[src/rtl/store_buffer.sv]
// Posted-write store buffer between the core load/store path and data_memory.
// Define SB_COALESCE_EN to merge stores to an already-buffered address.
module store_buffer #(
    parameter int DEPTH = 4,
    parameter int AW    = 16,
    parameter int DW    = 16
) (
    input  logic                     clk,
    input  logic                     rst,
    input  logic                     st_valid,
    input  logic [AW-1:0]            st_addr,
    input  logic [DW-1:0]            st_data,
    output logic                     st_ready,
    input  logic                     ld_req,
    input  logic [AW-1:0]            ld_addr,
    output logic [DW-1:0]            ld_data,
    output logic                     ld_fwd,
    output logic [AW-1:0]            mem_address,
    output logic [DW-1:0]            mem_write_data,
    output logic                     mem_write,
    output logic                     mem_read,
    input  logic [DW-1:0]            mem_read_data,
    output logic [$clog2(DEPTH):0]   count,
    output logic                     empty
);
    localparam int PW = $clog2(DEPTH);
    localparam int CW = PW + 1;

    logic [AW-1:0] addr_q [DEPTH];
    logic [DW-1:0] data_q [DEPTH];
    logic [DEPTH-1:0] vld_q;
    logic [PW-1:0] head;
    logic [PW-1:0] tail;
    logic [CW-1:0] cnt_q;

    logic drain;
    logic alloc;
    logic coalesce;
    logic fwd_hit;
    logic [DW-1:0] fwd_data;

    assign count    = cnt_q;
    assign empty    = (cnt_q == '0);
    assign st_ready = (cnt_q != CW'(DEPTH));

    // Reset wins over drain so pending stores are discarded, not written.
    assign drain = !empty && !ld_req && !rst;
    assign alloc = st_valid && st_ready && !coalesce;

    assign mem_read       = ld_req;
    assign mem_write      = drain;
    assign mem_address    = ld_req ? ld_addr : addr_q[head];
    assign mem_write_data = data_q[head];

    // Scan oldest to youngest so the last hit is the youngest match.
    always_comb begin
        logic [PW-1:0] idx;
        idx      = '0;
        fwd_hit  = 1'b0;
        fwd_data = '0;
        for (int k = 0; k < DEPTH; k++) begin
            idx = head + PW'(k);
            if (vld_q[idx] && addr_q[idx] == ld_addr) begin
                fwd_hit  = 1'b1;
                fwd_data = data_q[idx];
            end
        end
    end

    assign ld_fwd  = ld_req && fwd_hit;
    assign ld_data = ld_fwd ? fwd_data : mem_read_data;

`ifdef SB_COALESCE_EN
    logic st_hit;
    logic [PW-1:0] st_idx;

    always_comb begin
        logic [PW-1:0] sidx;
        sidx   = '0;
        st_hit = 1'b0;
        st_idx = '0;
        for (int k = 0; k < DEPTH; k++) begin
            sidx = head + PW'(k);
            if (vld_q[sidx] && addr_q[sidx] == st_addr) begin
                st_hit = 1'b1;
                st_idx = sidx;
            end
        end
    end

    // A head entry leaving this cycle cannot absorb the store.
    assign coalesce = st_valid && st_hit
                      && !(drain && st_idx == head);
`else
    assign coalesce = 1'b0;
`endif

    always_ff @(posedge clk) begin
        if (rst) begin
            head  <= '0;
            tail  <= '0;
            cnt_q <= '0;
            vld_q <= '0;
        end else begin
            if (drain) begin
                vld_q[head] <= 1'b0;
                head        <= head + 1'b1;
            end
            if (alloc) begin
                addr_q[tail] <= st_addr;
                data_q[tail] <= st_data;
                vld_q[tail]  <= 1'b1;
                tail         <= tail + 1'b1;
            end
`ifdef SB_COALESCE_EN
            if (coalesce) begin
                data_q[st_idx] <= st_data;
            end
`endif
            cnt_q <= cnt_q + CW'(alloc) - CW'(drain);
        end
    end

endmodule

[config.mk]
export PLATFORM = asap7
export DESIGN_NAME = store_buffer
export DESIGN_NICKNAME = d
export VERILOG_FILES = /design/src/rtl/store_buffer.sv
export SDC_FILE = /design/constraint.sdc
export NUM_CORES = 1
export LEC_CHECK = 0
export ABC_AREA = 1
export BUFFER_PORTS_ARGS = -buffer_cell BUFx2_ASAP7_75t_R
export CAP_MARGIN = 40
export CORE_UTILIZATION = 55
export CORNER = TC
export DETAILED_ROUTE_END_ITERATION = 16
export GPL_TIMING_DRIVEN = 0
export PLACE_DENSITY_LB_ADDON = 0.05
export SYNTH_ARGS = -nofsm -noshare
export SYNTH_HDL_FRONTEND = slang
export SYNTH_SLANG_ARGS = --single-unit
export TNS_END_PERCENT = 10
[constraint.sdc]
# times in ps, capacitances in fF
create_clock -name clk -period 775 [get_ports clk]
set_clock_uncertainty 20 [all_clocks]
set_input_delay 116.25 -clock clk [delete_from_list [all_inputs] [get_ports clk]]
set_output_delay 116.25 -clock clk [all_outputs]
set_load 2 [all_outputs]
==> results.yml, run 1 <==
status:
  status: "finished clean"
hold_path:
  hold_start: "rst"
  hold_class: "in -> reg"
  min_path_cells: 2
  whs_endpoint: "vld_q[3]"
sta:
  max_slew_margin_pct: 63.5
  fin_tns_setup_ps: 0
  holdWs_ps: 20.2
  drv_slew: 0
  final.min_clock_period_ps: 745
  hold_violations: 0
  rsz0062_at_grt: "no"
  setup_violations: 0
  tightest_slew_ps: 117
  fmax_ghz: 1.34
  layout_setup_ws_ps: 30.2
  fin_crit_sh_pct: 96.1
power_and_ir_drop:
  ir_worst_vdd_uv: 2360
  powerDensity_mw_per_mm2: 7680
  power_w: 0.00179
  p_leak_nw: 188
global_routing:
  grt_usage_pct: 16.5
  grt-ovfl-total: 0
  grt_pass1_wl_microns: 9470
  grt_pass1_vias: 15893
  grt_start_max_net_pins: 17
route:
  vias_per_cell: 7.98
  wl_m4_microns: 967
  wl_m3_microns: 3000
  dr.pass1.iters: 7
  drc: 0
  drtIter0Drc: 344
  maxUsedRoutingLayer: "M5"
  ant_nets: 0
  wl_per_cell_microns: 2.85
  num_vias: 18526
  wl_microns: 6620
  wl_m2_microns: 2520
synthesis:
  synth_seq_cells: 141
  synthArstFlopShare_pct: 0
  ys.flop_type: "DFFHQNx1"
  synth_nets: 2095
  ys_seq_area_share_pct: 19.2
  synth_warnings: 1
  syn_area_sq_um: 215
  synthCells: 2027
  ys_types: 32
  syn_avg_cell_area_sq_um: 0.106
final_layout:
  syn_to_final_growth_pct: 8.62
  regArea_sq_um: 41.1
  fill_cells: 2329
  drive_gt1_share_pct: 18.8
  antenna_cells: 0
  multi_input_area_sq_um: 154
  fin_nets: 2233
place:
  place_hpwl_microns: 5370
  io_buffers: 112
  dp_slack_ps: 88.6
  gp_congestion: 0.703
clock_network:
  cts_tree: "built"
  clk_pin_slew_worst_paths_ps: 15
  clock_path_buffers: 2
  clkLatencyLatePin_ps: 90
  cts_buffers: 17
  hold_buffers: 0
  cts_sinks: 141
  root_buffer: "BUFx4"
  htreeDepth: 4
setup_path:
  timing.rr.start: "count[0]"
  startpoint_type: "flop"
  cp_max_fo: 10
  worstSetupPathType: "reg -> out"
  critPathSlowestCell: "DFFHQNx1"
  r2r_cells: 9
  critical_path_buf_inv_count: 4
  reg2reg_slack_ps: 381
  crit_family: "buffers and inverters"
  crit_chain: "BUFx2 > BUFx2 > OAI21x1 > AOI21x1 > OAI21x1 > NAND2x1 > NAND2x1 > NOR2x1 > NAND2x1 > NOR3x1 > NOR2x1 > AOI21x1 > BUFx4f > NAND2x1 > OAI21x1 > BUFx2"
  r2r-end: "data_q[3][1]"
  crit_arrival_ps: 609
  max_stage_delay_ps: 63
  path_common_cell: "NAND2x1"
  crit_required_ps: 639
  end_kind: "output pin"
floorplan:
  start_util_pct: 56.0
  chipWidth_microns: 21.8
  dieArea_sq_um: 473
  num_rows: 72
  die_h_microns: 21.8
  pin_count: 124
  core-area_sq_um: 383
run:
  max_cap_violations: 0
power breakdown:
| group | leakage, nW | total [W] | internal [W] | switching [W] |
|---|---|---|---|---|
| Clock | 7.65 | 0.000219 | 0.000129 | 0.0000896 |
| Sequential | 32.1 | 0.000473 | 0.000358 | 0.000115 |
| Combinational | 148 | 0.00110 | 0.000443 | 0.000654 |
per-stage QoR:
stage	utilization [%]	cells	cell area, sq um
after floorplan	-	2027	215
after global placement	59.2	2283	227
after detailed placement	59.2	2283	227
after CTS	60.6	2315	232
after global routing	60.8	2322	233
final	60.8	2322	233
placed cells by master, fill, tap and decap left out, drive strengths merged:
master / n
XOR2: 22
AND2: 43
NOR2: 383
DFFHQN: 141
OR3: 16
AND3: 44
AO21: 267
XNOR2: 1
AO32: 3
OA22: 2
NAND2: 367
AO221: 16
OAI22: 4
INV: 195
AOI211: 1
AO22: 16
BUF: 281
NAND3: 40
AOI21: 131
AOI22: 10
OA21: 44
AOI221: 1
OR4: 1
OR2: 4
OAI21: 122
NOR3: 23
how the worst max path moves through the flow:
stage / endpoint / depth (start not counted) / slack [ps]
2_1_floorplan: ld_data[10] / 15 / 191
3_3_place_gp: ld_data[13] / 15 / 90
3_5_place_dp: ld_data[14] / 15 / 89
4_1_cts: ld_data[14] / 19 / 21
5_1_grt: ld_data[10] / 17 / 19
6_report: ld_data[10] / 16 / 30
flip-flops by register name (all words and copies together) (netlist names), named ones only:
signal  flops
addr_q     64
data_q     64
count       3
head        2
vld_q       4
tail        2
layer usage:
| layer | up-vias | track usage (%) |
|---|---|---|
| M7 | - | 0 |
| M6 | 0 | 0 |
| M4 | 165 | 5.83 |
| M1 | 6857 | - |
| M5 | 0 | 2.83 |
| M2 | 9982 | 40.6 |
| M3 | 1522 | 31.2 |
timing repair:
action | CTS | global route
pin swaps | 0 | 1
endpoints found under the setup margin | 1 | 8
setup buffers | 0 | 7
gates resized for setup | 1 | 0
Yosys cell counts (all sizes together) (10+ instances only):
cell	instances	share of area (%)
OAI21	122	6.6
INV	188	3.9
AOI22	10	0.68
NOR2	383	16
AO21	267	11
DFFHQN	141	19
NOR3	23	1.7
AO221	16	1.1
NAND2	367	15
OA21	44	2.1
NAND3	40	3.0
OR3	16	0.65
AO22	16	0.98
XOR2	22	1.6
AND3	44	1.8
AND2	43	1.8
BUF	137	5.2
AOI21	131	7.1
cell type report:
class / count / share of cell area, %
timing repair buffer: 119 / 3.79
multi-input combinational: 1561 / 66.1
clock inverter: 7 / 0.244
tap: 144 / 1.80
inverter: 188 / 3.56
buffer: 137 / 4.83
clock buffer: 25 / 2.04
sequential: 141 / 17.6
kinds of logic after synthesis:
family | Yosys count | share of synthesized area, %
AND/OR/NAND/NOR | 921 | 39.8
AO/OA/AOI/OAI | 617 | 30.2
XOR/XNOR | 23 | 1.72
flip-flops | 141 | 19.2
buffers and inverters | 325 | 9.11
(Power assumes the default switching activity.)
==> inputs of run 2 (changes only) <==
clock period = 680 ps   (was 775 ps; I/O delays follow)
==> run 2 against run 1 <==
First-iteration DRC count is 0.29% lower. Critical path depth stayed put. Count of clock-buffer cells in the layout stayed put. Core utilization is 2.6 points higher. Critical path type unchanged. Highest routed layer is now M7.
==> results.yml, run 2 (synthesis results as in run 1) <==
final_layout:
  fin_nets: 2297
  antenna_cells: 0
  layout_commonest_cell: "NOR2x1"
  reg_top3: "addr_q (64), data_q (64), vld_q (4)"
  drive_gt1_share_pct: 22.2
  final_cell_mix: "372 x NOR2x1, 359 x NAND2x1, 267 x AO21x1"
  final_cells: 2386
  syn_to_final_growth_pct: 13.3
floorplan:
  num_rows: 72
  start_util_pct: 56.0
  pin_count: 124
  dieArea_sq_um: 473
  core-area_sq_um: 383
  chipWidth_microns: 21.8
  die_h_microns: 21.8
route:
  drc: 0
  vias_per_cell: 7.93
  drtIter0Drc: 343
  num_vias: 18931
  dr.pass1.iters: 5
  ant_nets: 0
  wl_microns: 6790
  wl_per_cell_microns: 2.85
place:
  dp.cells: 2283
  gp_congestion: 0.703
  io_buffers: 112
  dp_slack_ps: 16.4
  place_hpwl_microns: 5370
sta:
  fmax_ghz: 1.47
  tightest_slew_ps: 120
  fin_tns_setup_ps: 0
  holdWs_ps: 7.07
  max_slew_margin_pct: 62.5
  drv_slew: 0
  final.min_clock_period_ps: 679
  fin_crit_sh_pct: 99.8
  setup_violations: 0
  layout_setup_ws_ps: 1.48
  hold_violations: 0
  rsz0062_at_grt: "yes"
hold_path:
  min_path_cells: 2
  hold_class: "in -> reg"
  whs_endpoint: "vld_q[3]"
  hold_start: "rst"
power_and_ir_drop:
  ir_worst_vdd_uv: 2650
  p_leak_nw: 206
  powerDensity_mw_per_mm2: 8730
global_routing:
  grt_start_max_net_pins: 17
  grt_usage_pct: 16.6
  grt_pass1_vias: 15978
  grt-ovfl-total: 0
  grt_pass1_wl_microns: 9540
run:
  max_cap_violations: 0
clock_network:
  cts_buffers: 17
  htreeDepth: 4
  cts_tree: "built"
  root_buffer: "BUFx4"
  clock_path_buffers: 2
  clk_pin_slew_worst_paths_ps: 15
  clkLatencyLatePin_ps: 89
  cts_sinks: 141
setup_path:
  path_common_cell: "OAI21x1"
  crit_arrival_ps: 557
  worstSetupPathType: "reg -> out"
  crit_chain: "BUFx2 > BUFx3 > OAI21x1 > NOR2x1 > OAI21x1 > NAND2x1 > NAND2x1 > NOR2x1 > NAND2x1 > NOR3x2 > AO21x1 > OAI21x1 > BUFx6f > NAND2x2 > OAI21x1 > BUFx3"
  startpoint_type: "flop"
  r2r-end: "data_q[3][1]"
  cp.depth: 16
  reg2reg_slack_ps: 289
  critPathSlowestCell: "DFFHQNx1"
  critical_path_buf_inv_count: 4
  max_stage_delay_ps: 63
  end_kind: "output pin"
  crit_family: "buffers and inverters"
  crit_required_ps: 558
  r2r_cells: 9
  cp_max_fo: 10
  timing.rr.start: "count[0]"
status:
  status: "finished clean"
## run 2: cell types whose count changed in the layout (fill, tap and decap cells not counted), moves of 7 or more
cell     change
NOR2x1       -8
NOR2x2       +8
NAND2x2      +8
BUFx6f      +19
BUFx12f      +7
NAND2x1      -8
BUFx3       +66
BUFx2       -33
## run 2: stage by stage
step	area, sq um	total power (W)	util, %
global placement	227	0.00176	59.2
global route	243	0.00218	63.4
floorplan	215	0.00157	-
detailed placement	227	0.00177	59.2
CTS	234	0.00203	61.2
finish	243	0.00212	63.4
## run 2: per-layer routing
metal,vias up,track usage (%),routed length (microns)
M7,-,0,3
M6,4,0,8
M5,8,2.94,156
M4,177,5.89,1010
M3,1599,31.5,3080
M2,10160,40.8,2530
M1,6983,-,-
## run 2: cell type report
cell class	instances	area [sq um]
Clock inverter	7	0.569
Clock buffer	25	4.75
Inverter	188	8.35
Multi-Input combinational cell	1561	155
Fill cell	2321	140
Buffer	137	13.5
Timing Repair Buffer	183	15.1
Sequential cell	141	41.1
Tap cell	144	4.20
## run 2: repair_timing
item / CTS / global route
hold buffers: 0 / 0
gates resized for setup: 30 / 90
cloned: 0 / 7
pin swaps: 8 / 35
setup endpoints to repair: 17 / 16
setup buffers: 10 / 54
## run 2: power by group
group	internal, W	switching [W]	total, W
combinational	0.000563	0.000767	0.00133
clock	0.000147	0.000102	0.000250
sequential	0.000408	0.000133	0.000541
## run 2: worst max path at each step
stage	end	slack, ps
5_1_grt	ld_data[11]	-9
4_1_cts	ld_data[14]	0.1
6_report	ld_data[14]	1
3_3_place_gp	ld_data[13]	17
3_5_place_dp	ld_data[14]	16
2_1_floorplan	ld_data[10]	124
## run 2: worst register-to-register path: stages, from the launching register on
cell	delay (ps)
DFFHQNx1	73
INVx1	20
OR3x1	29
BUFx2	23
AND2x2	26
NAND2x1	23
NOR2x1	23
NAND2x1	48
BUFx2	52
AO21x1	35
==> inputs of run 3 (changes only) <==
ABC_AREA = default   (was 1)
==> run 3 against run 2 <==
The run now ends with negative setup slack unresolved. Wire length shrank 16%. Non-clock buffer count shrank 56. Fmax shrank 0.97%. First-iteration DRC count grew 49%. Combinational power shrank 36%. Count of clock-buffer cells in the layout shrank 3. Final cell count shrank 23%. Worst setup slack lost 6.7 ps. Via count shrank 13%. Sequential power shrank 6.1%. Critical path depth shrank 2. Largest power group unchanged.
==> results.yml, run 3 <==
floorplan:
  chipWidth_microns: 19.9
  start_util_pct: 55.5
  die_h_microns: 19.9
  core-area_sq_um: 319
  dieArea_sq_um: 397
  pin_count: 124
  num_rows: 66
sta:
  fmax_ghz: 1.46
  drv_slew: 0
  final.min_clock_period_ps: 685
  tightest_slew_ps: 109
  fin_tns_setup_ps: -28.1
  fin_crit_sh_pct: 101
  max_slew_margin_pct: 65.9
  setup_violations: 9
  rsz0062_at_grt: "yes"
  holdWs_ps: 17.6
  layout_setup_ws_ps: -5.19
  hold_violations: 0
synthesis:
  synth_simple_gate_area_share_pct: 29.2
  ys.flop_type: "DFFHQNx1"
  yosysTopAreaCell: "DFFHQNx1"
  synth_comb_area_leader: "compound AO/OA/AOI/OAI gates"
  ys_types: 43
  synth_seq_cells: 141
  ys_seq_area_share_pct: 23.3
  synthArstFlopShare_pct: 0
  netlist_top_cells_count: "256 x AO21x1, 183 x NOR2x1, 151 x NAND2x1"
  synth_nets: 1627
  synth_compound_area_share_pct: 35.6
  syn_avg_cell_area_sq_um: 0.113
  synthCells: 1559
  syn_area_sq_um: 177
  synthAdderAreaFrac_pct: 0
  ys_top_cells_by_area: "DFFHQNx1 23%, AO21x1 13%, NOR2x1 9.1%"
  synth_warnings: 1
  synth_xor_area_share_pct: 2.72
  yosysMostFrequentCell: "AO21x1"
  synth_top_area_share_pct: 23.3
final_layout:
  drive_gt1_share_pct: 37.4
  final_cell_mix: "256 x AO21x1, 212 x BUFx2, 183 x NOR2x1"
  fin_util_pct: 61.7
  syn_to_final_growth_pct: 11.2
  antenna_cells: 0
  layout_commonest_cell: "AO21x1"
  fin_nets: 1773
  final_cells: 1849
  reg_top3: "addr_q (64), data_q (64), vld_q (4)"
power_and_ir_drop:
  ir_worst_vdd_uv: 3660
  powerDensity_mw_per_mm2: 8030
  power_w: 0.00158
  p_leak_nw: 172
status:
  failed_checks: "negative setup slack"
  status: "finished with violations"
setup_path:
  crit_arrival_ps: 563
  crit_required_ps: 558
  cp_max_fo: 10
  startpoint_type: "flop"
  worstSetupPathType: "reg -> out"
  end_kind: "output pin"
clock_network:
  root_buffer: "BUFx4"
  htreeDepth: 4
  cts_tree: "built"
  cts_sinks: 141
  cts_buffers: 17
  clock_path_buffers: 2
  clk_pin_slew_worst_paths_ps: 16
  hold_buffers: 0
  clkLatencyLatePin_ps: 86
route:
  drtIter0Drc: 511
  wl_per_cell_microns: 3.09
  vias_per_cell: 8.86
  wl_microns: 5720
  ant_nets: 0
  num_vias: 16376
  drc: 0
  dr.pass1.iters: 4
place:
  gp_congestion: 0.698
  io_buffers: 117
  place_hpwl_microns: 4310
  dp.cells: 1808
global_routing:
  grt_usage_pct: 17.2
  grt_pass1_wl_microns: 8150
  grt-ovfl-total: 0
  grt_pass1_vias: 13931
  grt_start_max_net_pins: 17
run:
  max_cap_violations: 0
hold_path:
  hold_class: "in -> reg"
[run 3: what timing repair did]
action / in CTS / in global routing
gates cloned: 0 / 2
pin swaps: 2 / 4
setup endpoints to repair: 17 / 16
setup buffers: 7 / 1
gates resized for setup: 25 / 36
[run 3: path summary, 6_finish.rpt]
path / from / end / slack [ps] / cells past startpoint
worst max-delay path: head[0] / ld_data[15] / -5 / 14
worst min-delay path: rst / count[1] / 18 / 2
worst max register to register: head[1] / head[1] / 290 / 8
worst min register to register: count[1] / count[1] / 54 / 2
[run 3: per-stage QoR]
step | setup slack, ps | area (sq um)
3_3_place_gp | 26.0 | 189
4_1_cts | 0.0757 | 195
3_5_place_dp | 24.6 | 189
2_1_floorplan | 137 | 177
5_1_grt | -14.4 | 197
6_report | -5.19 | 197
[run 3: area by class of cell]
type                    count  area (sq um)
flip-flops and latches    141          41.1
fillers                  1862           122
clock buffers              22          3.91
inverters                 110          4.86
well taps                 132          3.85
multi-input cells        1171           120
plain buffers             137          12.8
clock inverters             9         0.758
repair buffers            127          9.70
[run 3: cells by family (layout without fill, tap and decap cells)]
family,after synthesis,count (layout)
XOR/XNOR,30,30
buffers and inverters,247,405
AO/OA/AOI/OAI,581,581
AND/OR/NAND/NOR,560,560
flip-flops,141,141
[run 3: report_power, final]
part	internal, W	switching (W)	leakage (nW)
clock	0.000122	0.000102	6.55
combinational	0.000437	0.000408	133
sequential	0.000384	0.000124	32.2
[run 3: critical path, stage by stage (launching register included)]
cell,delay (ps)
DFFHQNx1,54
BUFx6f,28
BUFx6f,25
BUFx6f,25
OA211x2,37
OR3x1,34
AOI22x1,25
AND5x1,43
AND4x1,40
BUFx6f,23
AO211x2,29
BUFx6f,25
AND4x1,36
AO22x2,24
BUFx2,20
[run 3: metal layers]
layer / GRT usage (%) / vias up / wire, microns
M1: - / 5779 / -
M2: 42.3 / 8668 / 2110
M3: 32.4 / 1733 / 2500
M4: 5.89 / 192 / 931
M5: 3.25 / 4 / 175
M6: 0 / 0 / 2
M7: 0.0433 / - / 0
